**src/rtl/instr_sequencer.sv**
```systemverilog
// Instruction sequencer: an 8-entry instruction store that is replayed to a
// valid/ready consumer, one word every two cycles, for a requested count.
// Optional feature: define INSTR_SEQ_LOOP_EN to add a 'loop' input that
// restarts the run from entry 0 instead of finishing.
module instr_sequencer #(
  parameter int DEPTH = 8
) (
  input  logic        clk,
  input  logic        reset,
  input  logic        wr_en,
  input  logic [2:0]  wr_addr,
  input  logic [31:0] wr_data,
  input  logic        start,
  input  logic [3:0]  count,
`ifdef INSTR_SEQ_LOOP_EN
  input  logic        loop,
`endif
  output logic        issue_valid,
  input  logic        issue_ready,
  output logic [31:0] issue_instr,
  output logic [2:0]  issue_addr,
  output logic [3:0]  issue_op,
  output logic [3:0]  issue_ra,
  output logic [3:0]  issue_rb,
  output logic [1:0]  issue_tag,
  output logic        busy,
  output logic        done,
  output logic        wr_err
);

  typedef enum logic [1:0] {
    IDLE  = 2'd0,
    FETCH = 2'd1,
    ISSUE = 2'd2,
    DONE  = 2'd3
  } state_t;

  state_t      state_q, state_d;
  logic [2:0]  pc_q, pc_d;
  logic [3:0]  remaining_q, remaining_d;
  logic [31:0] issueInstr_q, issueInstr_d;
  logic [2:0]  issueAddr_q, issueAddr_d;
  logic        wrErr_q, wrErr_d;
  logic [3:0]  countClamped;
  logic [31:0] store_q [DEPTH];
`ifdef INSTR_SEQ_LOOP_EN
  logic [3:0]  countLatched_q, countLatched_d;
`endif

  assign countClamped = (count > 4'd8) ? 4'd8 : count;

  // Store is written only while idle and is deliberately left out of reset.
  always_ff @(posedge clk) begin
    if (wr_en && (state_q == IDLE)) begin
      store_q[wr_addr] <= wr_data;
    end
  end

  // Control and issue registers; reset aborts any run immediately.
  always_ff @(posedge clk or posedge reset) begin
    if (reset) begin
      state_q        <= IDLE;
      pc_q           <= 3'd0;
      remaining_q    <= 4'd0;
      issueInstr_q   <= 32'd0;
      issueAddr_q    <= 3'd0;
      wrErr_q        <= 1'b0;
`ifdef INSTR_SEQ_LOOP_EN
      countLatched_q <= 4'd0;
`endif
    end else begin
      state_q        <= state_d;
      pc_q           <= pc_d;
      remaining_q    <= remaining_d;
      issueInstr_q   <= issueInstr_d;
      issueAddr_q    <= issueAddr_d;
      wrErr_q        <= wrErr_d;
`ifdef INSTR_SEQ_LOOP_EN
      countLatched_q <= countLatched_d;
`endif
    end
  end

  // Next-state logic: start in IDLE, read the store in FETCH, hold the word in ISSUE until accepted.
  always_comb begin
    state_d        = state_q;
    pc_d           = pc_q;
    remaining_d    = remaining_q;
    issueInstr_d   = issueInstr_q;
    issueAddr_d    = issueAddr_q;
    wrErr_d        = wr_en && (state_q != IDLE);
`ifdef INSTR_SEQ_LOOP_EN
    countLatched_d = countLatched_q;
`endif
    issue_valid    = 1'b0;
    busy           = 1'b1;
    done           = 1'b0;
    case (state_q)
      IDLE: begin
        busy = 1'b0;
        if (start) begin
          pc_d        = 3'd0;
          remaining_d = countClamped;
`ifdef INSTR_SEQ_LOOP_EN
          countLatched_d = countClamped;
`endif
          state_d     = (countClamped == 4'd0) ? DONE : FETCH;
        end
      end
      FETCH: begin
        issueInstr_d = store_q[pc_q];
        issueAddr_d  = pc_q;
        state_d      = ISSUE;
      end
      ISSUE: begin
        issue_valid = 1'b1;
        if (issue_ready) begin
          pc_d        = pc_q + 3'd1;
          remaining_d = remaining_q - 4'd1;
          if (remaining_q > 4'd1) begin
            state_d = FETCH;
          end else begin
            state_d = DONE;
`ifdef INSTR_SEQ_LOOP_EN
            if (loop) begin
              pc_d        = 3'd0;
              remaining_d = countLatched_q;
              state_d     = FETCH;
            end
`endif
          end
        end
      end
      DONE: begin
        done    = 1'b1;
        state_d = IDLE;
      end
      default: begin
        state_d = IDLE;
      end
    endcase
  end

  assign issue_instr = issueInstr_q;
  assign issue_addr  = issueAddr_q;
  assign issue_op    = issueInstr_q[3:0];
  assign issue_ra    = issueInstr_q[7:4];
  assign issue_rb    = issueInstr_q[11:8];
  assign issue_tag   = issueInstr_q[13:12];
  assign wr_err      = wrErr_q;

endmodule

```
**config.mk**
```make
export PLATFORM = ihp-sg13g2
export DESIGN_NAME = instr_sequencer
export DESIGN_NICKNAME = d
export VERILOG_FILES = /design/src/rtl/instr_sequencer.sv
export SDC_FILE = /design/constraint.sdc
export NUM_CORES = 1
export LEC_CHECK = 0
export BUFFER_PORTS_ARGS = -buffer_cell sg13g2_buf_4
export CAP_MARGIN = 25
export CELL_PAD_IN_SITES_DETAIL_PLACEMENT = 0
export CELL_PAD_IN_SITES_GLOBAL_PLACEMENT = 1
export CORE_MARGIN = 25
export CORE_UTILIZATION = 35
export CTS_CLUSTER_SIZE = 8
export DETAILED_ROUTE_END_ITERATION = 12
export PLACE_DENSITY_LB_ADDON = 0.1
export SLEW_MARGIN = 0
export SYNTH_ARGS = -nofsm -noshare
export SYNTH_HDL_FRONTEND = slang
export SYNTH_SLANG_ARGS = --single-unit
```
**constraint.sdc**
```tcl
create_clock -name clk -period 1.6 [get_ports clk]
set_input_delay 0.48 -clock clk [delete_from_list [all_inputs] [get_ports clk]]
set_output_delay 0.48 -clock clk [all_outputs]
set_load 0.01 [all_outputs]
```
Yosys cells after proc, flatten, opt, wreduce, memory -nomap -nowiden
Memory sizes are Yosys's and may differ from the RTL's. A register that Yosys moved wholly into a read port is not among the register bits.
Index checks and enable logic that the tools add are counted.
{ "totals": {"memories": 1, "out_inout_bits": 53, "in_bits": 44, "ff_bits": 13, "mem_bits_rw": 256, "wordCells": 40} }
{ "mem_list": {"columns": ["memory", "depth", "width", "rd", "rd_clocked_by_memory_dff", "write_ports", "line_no", "rtl"], "rows": [
  ["store_q", 8, 32, 1, 1, 1, "45", "logic [31:0] store_q [DEPTH];"]
]} }
{ "op_classes": {"n_eq_ne": 5, "n_addsub": 2, "n_reduce_logical": 8, "mux": 17, "n_lt_le_gt_ge": 2} }
{ "ops": {"columns": ["op", "n"], "rows": [
  ["$mux 4", 3],
  ["$mux 2", 4],
  ["$pmux 2 s4", 1],
  ["$pmux 4 s2", 1],
  ["$mux 3", 2],
  ["$pmux 3 s2", 1],
  ["$mux 1", 5],
  ["$eq 2x2->1 const B", 2],
  ["$gt 4x1->1 const B", 1],
  ["$gt 4x4->1 const B", 1],
  ["$logic_not 4->1", 1],
  ["$ne 2x2->1 const B", 2],
  ["$reduce_bool 2->1", 2],
  ["$sub 4x1->4 const B", 1],
  ["$add 3x1->3 const B", 1],
  ["$reduce_and 3->1", 1],
  ["$eq 2x1->1 const B", 1],
  ["$logic_and 1x1->1", 2],
  ["$logic_not 2->1", 1],
  ["$reduce_and 2->1", 1]
]} }

Logic depth before layout (Yosys ltp)
Gate-level depths: netlist of the first run.
{ "depth": {"depth_word": 6, "mapped_depth": 8} }

Worst setup path before layout of the first run
Ideal clock, no wire load.
{ "synth_path": {"path_kind": "input -> register", "start": "input port wr_addr[0]", "end": "memory store_q[0][0]", "t_arrival_ns": 1.183, "setup_time_ns": 0.122, "path_stages": 5, "path_slack_ns": 0.295, "n_path_buf": 2, "cell_sequence": "nand3b_1 > buf_4 > nor3_2 > buf_8 > mux2_1"} }
{ "synth_rtl": {"columns": ["item", "line_no", "rtl"], "rows": [
  ["start: declaration", "11", "input logic [2:0] wr_addr,"],
  ["end: declaration", "45", null]
]} }
Straight into the memory's write port.

Worst setup path in the final report of the first run
{ "layout_path": {"start": "register state_q[1]", "end": "output port issue_valid"} }
{ "layout_between": {"elab_chain_cells": 2} }
{ "layout_rtl": {"columns": ["item", "line_no", "rtl"], "rows": [
  ["start: declaration", "38", "state_t state_q, state_d;"],
  ["start signal: assignment", "72", "state_q <= state_d;"],
  ["$eq 2x2->1", "98", "case (state_q)"],
  ["$mux 1", "98", null],
  ["end: declaration", "18", "output logic issue_valid,"]
]} }
No other way between the ends.

==> metrics, run 1 <==
post-cts sizing count=0; fin cells=1515; n_diodes=0; Clock Sinks=301; CTS tree=done; Pwr Total=0.0300 W; post-synth top area cell=dfrbpq_1; nets@finish=1558; RSZ-0062 raised after global routing=no; GR Util All Layers=6.14%; 1st-pass router iterations=4; Area contributors post-synth=dfrbpq_1 58%, mux2_1 18%, o21ai_1 6.0%, mux4_1 4.8%, nand2b_1 4.7%; Routed Antenna Nets=0; Mapped Cells=1105; Netlist Area Pre-Place=25400 um2; Hold Startpoint=issue_instr[27]; std cell rows=70; main flop type after synthesis=dfrbpq_1; vias=8505; placer congestion estimate=0.506; highest clock rate=685 MHz; worst skew pair latency=0.32 ns; Metal3 usage=10.8%; global route hottest layer=Metal2; power density over the cells=959 nW/um2; Final Hold Viols=0; final WL=47400 um; DIE HEIGHT=319 um; status=completed; Core Area=71000 um2; ratio of cells with drive above 1 in the final layout=15.3%; port bufs=96; setup bufs post-CTS=0; clock-pin slew on the worst setup and hold paths=0.03 ns; skew final=0.0105 ns; DRC=0; # H-tree levels=3; dpl hpwl=35300 um; Critical Path AT=0.98 ns; wire per inst=31.3 um; number of well taps=0; CP max FO=8; leakage power=2710 nW; Hold/Removal Path Class=reg -> reg; grt Metal4 use=0%; Synthesis Warnings=1; Num CTS Buffers=47; TNS Setup=0 ns; synth cell count leaders=301 x dfrbpq_1, 258 x mux2_1, 169 x o21ai_1; max cap viols=0; Final Cycle Share=91.2%; fin. max-slew vios=0; # setup viols final=0; Worst R2R Path Depth=7; crit path kind=reg -> out; Die ar.=102000 um2; Hold Path Stages=2; largest net degree at the start of global routing=9; Metal2 usage=14.0%; R2R Path End=store_q[7][1]; sequential area share after synthesis=58.1%; final design utilization=44.1%; synth unique cells=27; number of antenna violations at the first check in global routing=0; placed cells=1465; die width=319 um; Longest Clk Path Bufs=3; vias in the first global route=9657; most common cell in the netlist=dfrbpq_1; Top Ports=97; clk root buf=buf_8; DR vias/cell=5.61; Worst Path Required=1.12 ns; measured slew at the worst slew-check pin=0.450 ns; Avg Synthesized Cell Area=23.0 um2; R2R Setup Slk=0.23 ns; Iteration-0 DRC Markers=267; area delta synth->final=23.4%; Hold EP=issue_instr[27]; post-synth top area share=58.1%; hold_buf cts=0; max-fanout violation count=0; FF+latch count, synth=301; reg2reg start=state_q[0]; GRT Residual Overflow=0; VDD IR max=0.00980 V; Final Critical Period=1.46 ns; Initial Utilization=35.7%; relative slew slack=82.1%; CP Launch Type=flop; Worst setup EP type=primary output; first-pass GRT wire length=71800 um
==> cell families (layout without fill, tap and decap cells) <==
logic type             Yosys count  after routing  synth area share [%]
multiplexers                   292            292                  23.4
buffers and inverters          133            288                  5.07
AND/OR/NAND/NOR                200            200                  6.95
other                            1            256                0.0286
AO/OA/AOI/OAI                  178            178                  6.41
flip-flops                     301            301                  58.1
==> layout make-up <==
class | instances | area (um2)
fillers | 4110 | 39700
clock buffers | 50 | 2050
inverters | 8 | 43.5
multi-input cells | 670 | 9330
repair buffers | 230 | 3270
tie cells | 256 | 1860
flip-flops and latches | 301 | 14700
==> through the flow <==
| stage | setup WS (ns) | instance area [um2] | hold WS [ns] |
|---|---|---|---|
| 6_report | 0.140 | 31300 | 0.283 |
| 5_1_grt | 0.0454 | 31300 | 0.269 |
| 4_1_cts | 0.112 | 31300 | 0.272 |
| 3_5_place_dp | 0.0549 | 29200 | 0.279 |
| 3_3_place_gp | 0.0429 | 29200 | 0.275 |
| 2_1_floorplan | 0.127 | 27200 | 0.271 |
==> layout by cell type, fill, tap and decap left out <==
master / netlist / layout
a21oi_1: 3 / 3
nand3b_1: 2 / 2
nand2_1: 39 / 39
mux2_2: 2 / 2
buf_1: 73 / 56
o21ai_1: 169 / 169
a22oi_1: 5 / 5
buf_2: 34 / 25
buf_8: 9 / 42
or2_1: 1 / 1
nor4_1: 1 / 1
nor2_2: 4 / 4
inv_1: 8 / 8
buf_16: 2 / 46
nand2b_1: 132 / 132
nor2_1: 6 / 6
and2_1: 2 / 2
mux4_1: 32 / 32
dfrbpq_1: 301 / 301
nor3_1: 3 / 3
mux2_1: 258 / 258
buf_4: 7 / 111
nor2b_1: 3 / 3
tiehi: 1 / 256
nor3_2: 2 / 2
nand3_1: 5 / 5
a21o_1: 1 / 1
==> worst max path at each step <==
stage                    start              to  slack, ns  depth (start not counted)
floorplan                reset   issue_addr[0]       0.13                          1
global placement    wr_addr[0]  store_q[1][17]       0.04                          6
detailed placement  wr_addr[0]  store_q[7][19]       0.05                          7
CTS                 state_q[1]     issue_valid       0.11                          3
global route        state_q[1]     issue_valid       0.05                          3
finish              state_q[1]     issue_valid       0.14                          3
==> flip-flops by register name (all words and copies together), names as in the netlist <==
name	count
pc_q	3
remaining_q	4
wr_err	1
state_q	2
issue_addr	3
issue_instr	32
store_q	256
==> worst max-delay path, stage by stage (launching register included) <==
cell and delay, ns:
dfrbpq_1 0.20, buf_1 0.16, nor2b_1 0.17, buf_4 0.13
==> report_power, final <==
| part | total (W) | internal [W] | switching [W] |
|---|---|---|---|
| combinational | 0.00743 | 0.00444 | 0.00299 |
| sequential | 0.0163 | 0.0151 | 0.00122 |
| clock | 0.00631 | 0.00408 | 0.00223 |
| total | 0.0300 | 0.0236 | 0.00644 |
==> routing by layer <==
metal   up-vias  wire length [um]
Metal5        -                 0
Metal3       24             22400
Metal2     3808             24900
Metal1     4673                 -
Metal4        0               114
Power figures use the tool's default switching activity.
==> run 2: changes to the inputs <==
- SETUP_SLACK_MARGIN: unset -> 0.15
==> run 2 against run 1 <==
  * Combinational power fell by 1%
  * Setup slack better by 0.11 ns
  * Register-to-register slack improved by 0.06 ns
  * Clock skew down 0.0027 ns
  * Hold slack got worse by 0.0014 ns
  * Non-clock buffer count rose by 5
  * Global-route usage is 0.18 points lower
  * Routed wire length is 1.9% lower
  * First-iteration DRC count grew 15%
  * Clock power barely moved
  * Sequential power about the same
  * Utilization shrank 0.36 points
  * Critical path type unchanged
  * Critical endpoint unchanged
  * Largest power group unchanged
  * Highest routed layer unchanged
==> metrics, run 2 (same netlist as run 1, synthesis figures left out) <==
status=completed; # setup viols final=0; Clock Sinks=301; placer congestion estimate=0.503; number of antenna violations at the first check in global routing=0; Final Hold Viols=0; max reg flops=256; Final Cycle Share=84.5%; CTS tree=done; setup bufs post-CTS=0; Placed Area=29000 um2; wire per inst=30.6 um; Hold Startpoint=issue_instr[29]; GR Util All Layers=5.96%; final WL=46500 um; Final Cell Area=31000 um2; port bufs=96; nets@finish=1563; GRT Residual Overflow=0; Longest Clk Path Bufs=3; dpl hpwl=34100 um; worst skew pair latency=0.32 ns; R2R Path End=store_q[0][22]; commonest non-fill, non-tap cells in the layout=301 x dfrbpq_1, 258 x mux2_1, 256 x tiehi; CP max FO=8; ratio of cells with drive above 1 in the final layout=14.7%; Die ar.=102000 um2; Hold WS=0.282 ns; crit path kind=reg -> out; pre-CTS setup slack=0.0221 ns; Num CTS Buffers=47; Initial Utilization=35.7%; CP Launch Type=flop; area delta synth->final=22.4%; n_diodes=0; clock-pin slew on the worst setup and hold paths=0.03 ns; vias=8556; number of well taps=0; Top Ports=97; leakage power=2730 nW; first-pass GRT wire length=69600 um; fillers=4056; Worst setup EP type=primary output; Hold/Removal Path Class=reg -> reg; Biggest register=store_q; power density over the cells=963 nW/um2; Hold EP=issue_instr[29]; VDD IR max=0.0122 V; largest net degree at the start of global routing=9; # H-tree levels=3; 1st-pass router iterations=4; placed cells=1470; DRC=0; clk root buf=buf_8; DIE HEIGHT=319 um; skew final=0.00781 ns; Final Critical Period=1.35 ns; commonest non-fill, non-tap cell in the layout=dfrbpq_1; die width=319 um; R2R Setup Slk=0.29 ns; DR vias/cell=5.63; min setup slack post-route=0.248 ns; Pwr Total=0.0299 W; vias in the first global route=9425; std cell rows=70; max-fanout violation count=0; RSZ-0062 raised after global routing=yes; measured slew at the worst slew-check pin=0.269 ns; max cap viols=0; Worst Path Required=1.12 ns; Worst R2R Path Depth=7; reg2reg start=state_q[0]; Hold Path Stages=2; fin cells=1520; Iteration-0 DRC Markers=307; relative slew slack=89.3%; Routed Antenna Nets=0; Core Area=71000 um2; Critical Path AT=0.87 ns; highest clock rate=740 MHz; fin. max-slew vios=0
[run 2: how the worst max path moves through the flow]
stage	startpoint	endpoint	slack, ns
after global routing	state_q[0]	store_q[1][18]	0.13
after global placement	wr_addr[0]	store_q[0][11]	-0.01
after CTS	state_q[1]	issue_valid	0.17
final	state_q[1]	issue_valid	0.25
after detailed placement	wr_addr[0]	store_q[0][10]	0.02
after floorplan	wr_addr[0]	store_q[0][0]	0.30
[run 2: report_power, final]
group,total [W],switching [W],internal [W]
registers,0.0163,0.00119,0.0151
logic,0.00732,0.00295,0.00437
clock network,0.00631,0.00223,0.00408
[run 2: timing repair]
| action | CTS | global route |
|---|---|---|
| hold buffers | 0 | 0 |
| gates resized for setup | 3 | 4 |
| endpoints found under the setup margin | 2 | 3 |
[run 2: final cells by class]
| type | instances | area, um2 | share of cell area [%] |
|---|---|---|---|
| tie | 256 | 1860 | 5.98 |
| multi-input combinational | 670 | 9340 | 30.1 |
| sequential | 301 | 14700 | 47.5 |
| timing repair buffer | 235 | 3010 | 9.70 |
| inverter | 8 | 45.4 | 0.146 |
| clock buffer | 50 | 2050 | 6.60 |
[run 2: metrics by stage]
step | TNS [ns] | utilization (%)
after CTS | 0 | 43.7
after global placement | -0.0277 | 40.8
final | 0 | 43.7
after detailed placement | 0 | 40.8
after floorplan | 0 | -
after global routing | 0 | 43.7
[run 2: per-layer routing]
metal	wire length, um	track usage (%)	vias to the layer above
Metal2	24200	13.5	3832
Metal1	-	-	4703
Metal3	22200	10.6	21
Metal5	0	0	-
Metal4	107	0	0
[run 2: critical path, cell delays in order, from the launching register on]
cell	delay [ns]
dfrbpq_1	0.20
buf_4	0.13
nor2b_2	0.12
buf_4	0.11
==> run 3: changes to the inputs <==
- clock period: 1.6 -> 1.2 ns (I/O delays scaled with it)
==> run 3 against run 2 <==
  * The run now ends with negative setup slack unresolved
  * Clock skew shrank 0.00086 ns
  * Final cell count is 3.8% higher
  * Die area did not move
  * Setup slack worse by 0.36 ns
  * Hold slack lost 0.069 ns
==> metrics, run 3 (same netlist as run 1, synthesis figures left out) <==
dpl hpwl=35800 um; Final Cycle Share=109%; Final Hold Viols=0; Detail Route Metal4 WL=110 um; commonest non-fill, non-tap cells in the layout=287 x dfrbpq_1, 258 x mux2_1, 256 x tiehi; hold_buf cts=0; Worst Path Required=1.39 ns; Routed Antenna Nets=0; Top Ports=97; DR vias/cell=5.51; Iteration-0 DRC Markers=275; Hold/Removal Path Class=in -> reg; status=complete, but fails checks; area delta synth->final=37.1%; n_diodes=0; first-pass GRT wire length=72700 um; Hold Startpoint=wr_en; worst skew pair latency=0.31 ns; Metal3 WL post-DR=23500 um; placer congestion estimate=0.497; skew final=0.00696 ns; port bufs=96; CP max FO=7; vias in the first global route=9692; 1st-pass router iterations=4; measured slew at the worst slew-check pin=0.196 ns; VDD IR max=0.0115 V; power density over the cells=1240 nW/um2; Final Critical Period=1.31 ns; die width=319 um; ratio of cells with drive above 1 in the final layout=21.7%; Worst setup EP type=flop; Critical Path AT=1.50 ns; # setup viols final=208; Worst R2R Path Depth=8; wire length on Metal2=24900 um; # H-tree levels=3; Highest Signal Layer=Metal4; Hold WS=0.213 ns; Num CTS Buffers=47; number of well taps=0; crit path kind=reg -> reg; R2R Setup Slk=-0.11 ns; nets@finish=1621; max cap viols=0; fillers=3854; Core Area=71000 um2; Die ar.=102000 um2; CTS tree=done; DRC=0; clk root buf=buf_8; Biggest register=store_q; highest clock rate=762 MHz; CP Launch Type=flop; wire per inst=30.7 um; std cell rows=70; Clock Sinks=301; relative slew slack=92.2%; Hold EP=wr_err; Initial Utilization=35.7%; number of antenna violations at the first check in global routing=0; final WL=48500 um; leakage power=2600 nW; vias=8692; Hold Path Stages=2; RSZ-0062 raised after global routing=yes; R2R Path End=store_q[0][11]; DIE HEIGHT=319 um; commonest non-fill, non-tap cell in the layout=dfrbpq_1; min setup slack post-route=-0.113 ns; largest net degree at the start of global routing=9; failing checks=negative setup slack; max-fanout violation count=0; reg2reg start=state_q[0]; GR Util All Layers=6.20%; max reg flops=256; Longest Clk Path Bufs=3; clock-pin slew on the worst setup and hold paths=0.03 ns; TNS Setup=-6.59 ns; GRT Residual Overflow=0; fin. max-slew vios=0
-- run 3: power breakdown --
part	internal (W)	switching, W	total, W
clock network	0.00544	0.00299	0.00843
logic	0.00849	0.00454	0.0130
registers	0.0201	0.00161	0.0217
total	0.0341	0.00914	0.0432
-- run 3: what timing repair did --
item	in CTS	in global routing
pin swaps	11	22
gates resized for setup	135	116
setup buffers	14	20
cloned	0	0
endpoints found under the setup margin	294	318
-- run 3: worst max-delay path by stage --
| stage | start | endpoint | cells past startpoint |
|---|---|---|---|
| floorplan | wr_addr[0] | store_q[0][0] | 5 |
| global route | state_q[0] | store_q[0][11] | 8 |
| finish | state_q[0] | store_q[0][11] | 8 |
| CTS | state_q[0] | store_q[0][24] | 8 |
| global placement | wr_addr[0] | store_q[0][17] | 7 |
| detailed placement | wr_addr[0] | store_q[0][16] | 7 |
-- run 3: stage by stage --
| step | power (W) | cell area (um2) | std cells | utilization (%) | setup WS [ns] |
|---|---|---|---|---|---|
| after floorplan | 0.0286 | 27600 | 1360 | - | 0.0162 |
| after detailed placement | 0.0324 | 29900 | 1494 | 42.0 | -0.155 |
| after global placement | 0.0323 | 29800 | 1492 | 42.0 | -0.181 |
| final | 0.0432 | 34800 | 1578 | 49.0 | -0.113 |
| after global routing | 0.0453 | 34800 | 1578 | 49.0 | -0.196 |
| after CTS | 0.0418 | 33400 | 1558 | 47.0 | -0.108 |
-- run 3: worst max-delay path, stage by stage, from the launching register on --
cell,delay [ns]
dfrbpq_2,0.19
nor2_2,0.08
buf_8,0.10
nand3b_1,0.13
buf_4,0.13
nor3_2,0.15
buf_8,0.16
buf_8,0.09
mux2_2,0.16
-- run 3: routing by layer --
metal | vias to the layer above | GRT usage [%]
Metal1 | 4813 | -
Metal2 | 3863 | 14.0
Metal3 | 16 | 11.1
Metal4 | 0 | 0
Metal5 | - | 0
-- run 3: final cells by class --
class	instances	area (um2)	area share (%)
Timing Repair Buffer	293	6680	19.2
Multi-Input combinational cell	670	9360	26.9
Inverter	8	59.9	0.172
Tie cell	256	1860	5.34
Sequential cell	301	14800	42.5
Clock buffer	50	2050	5.90
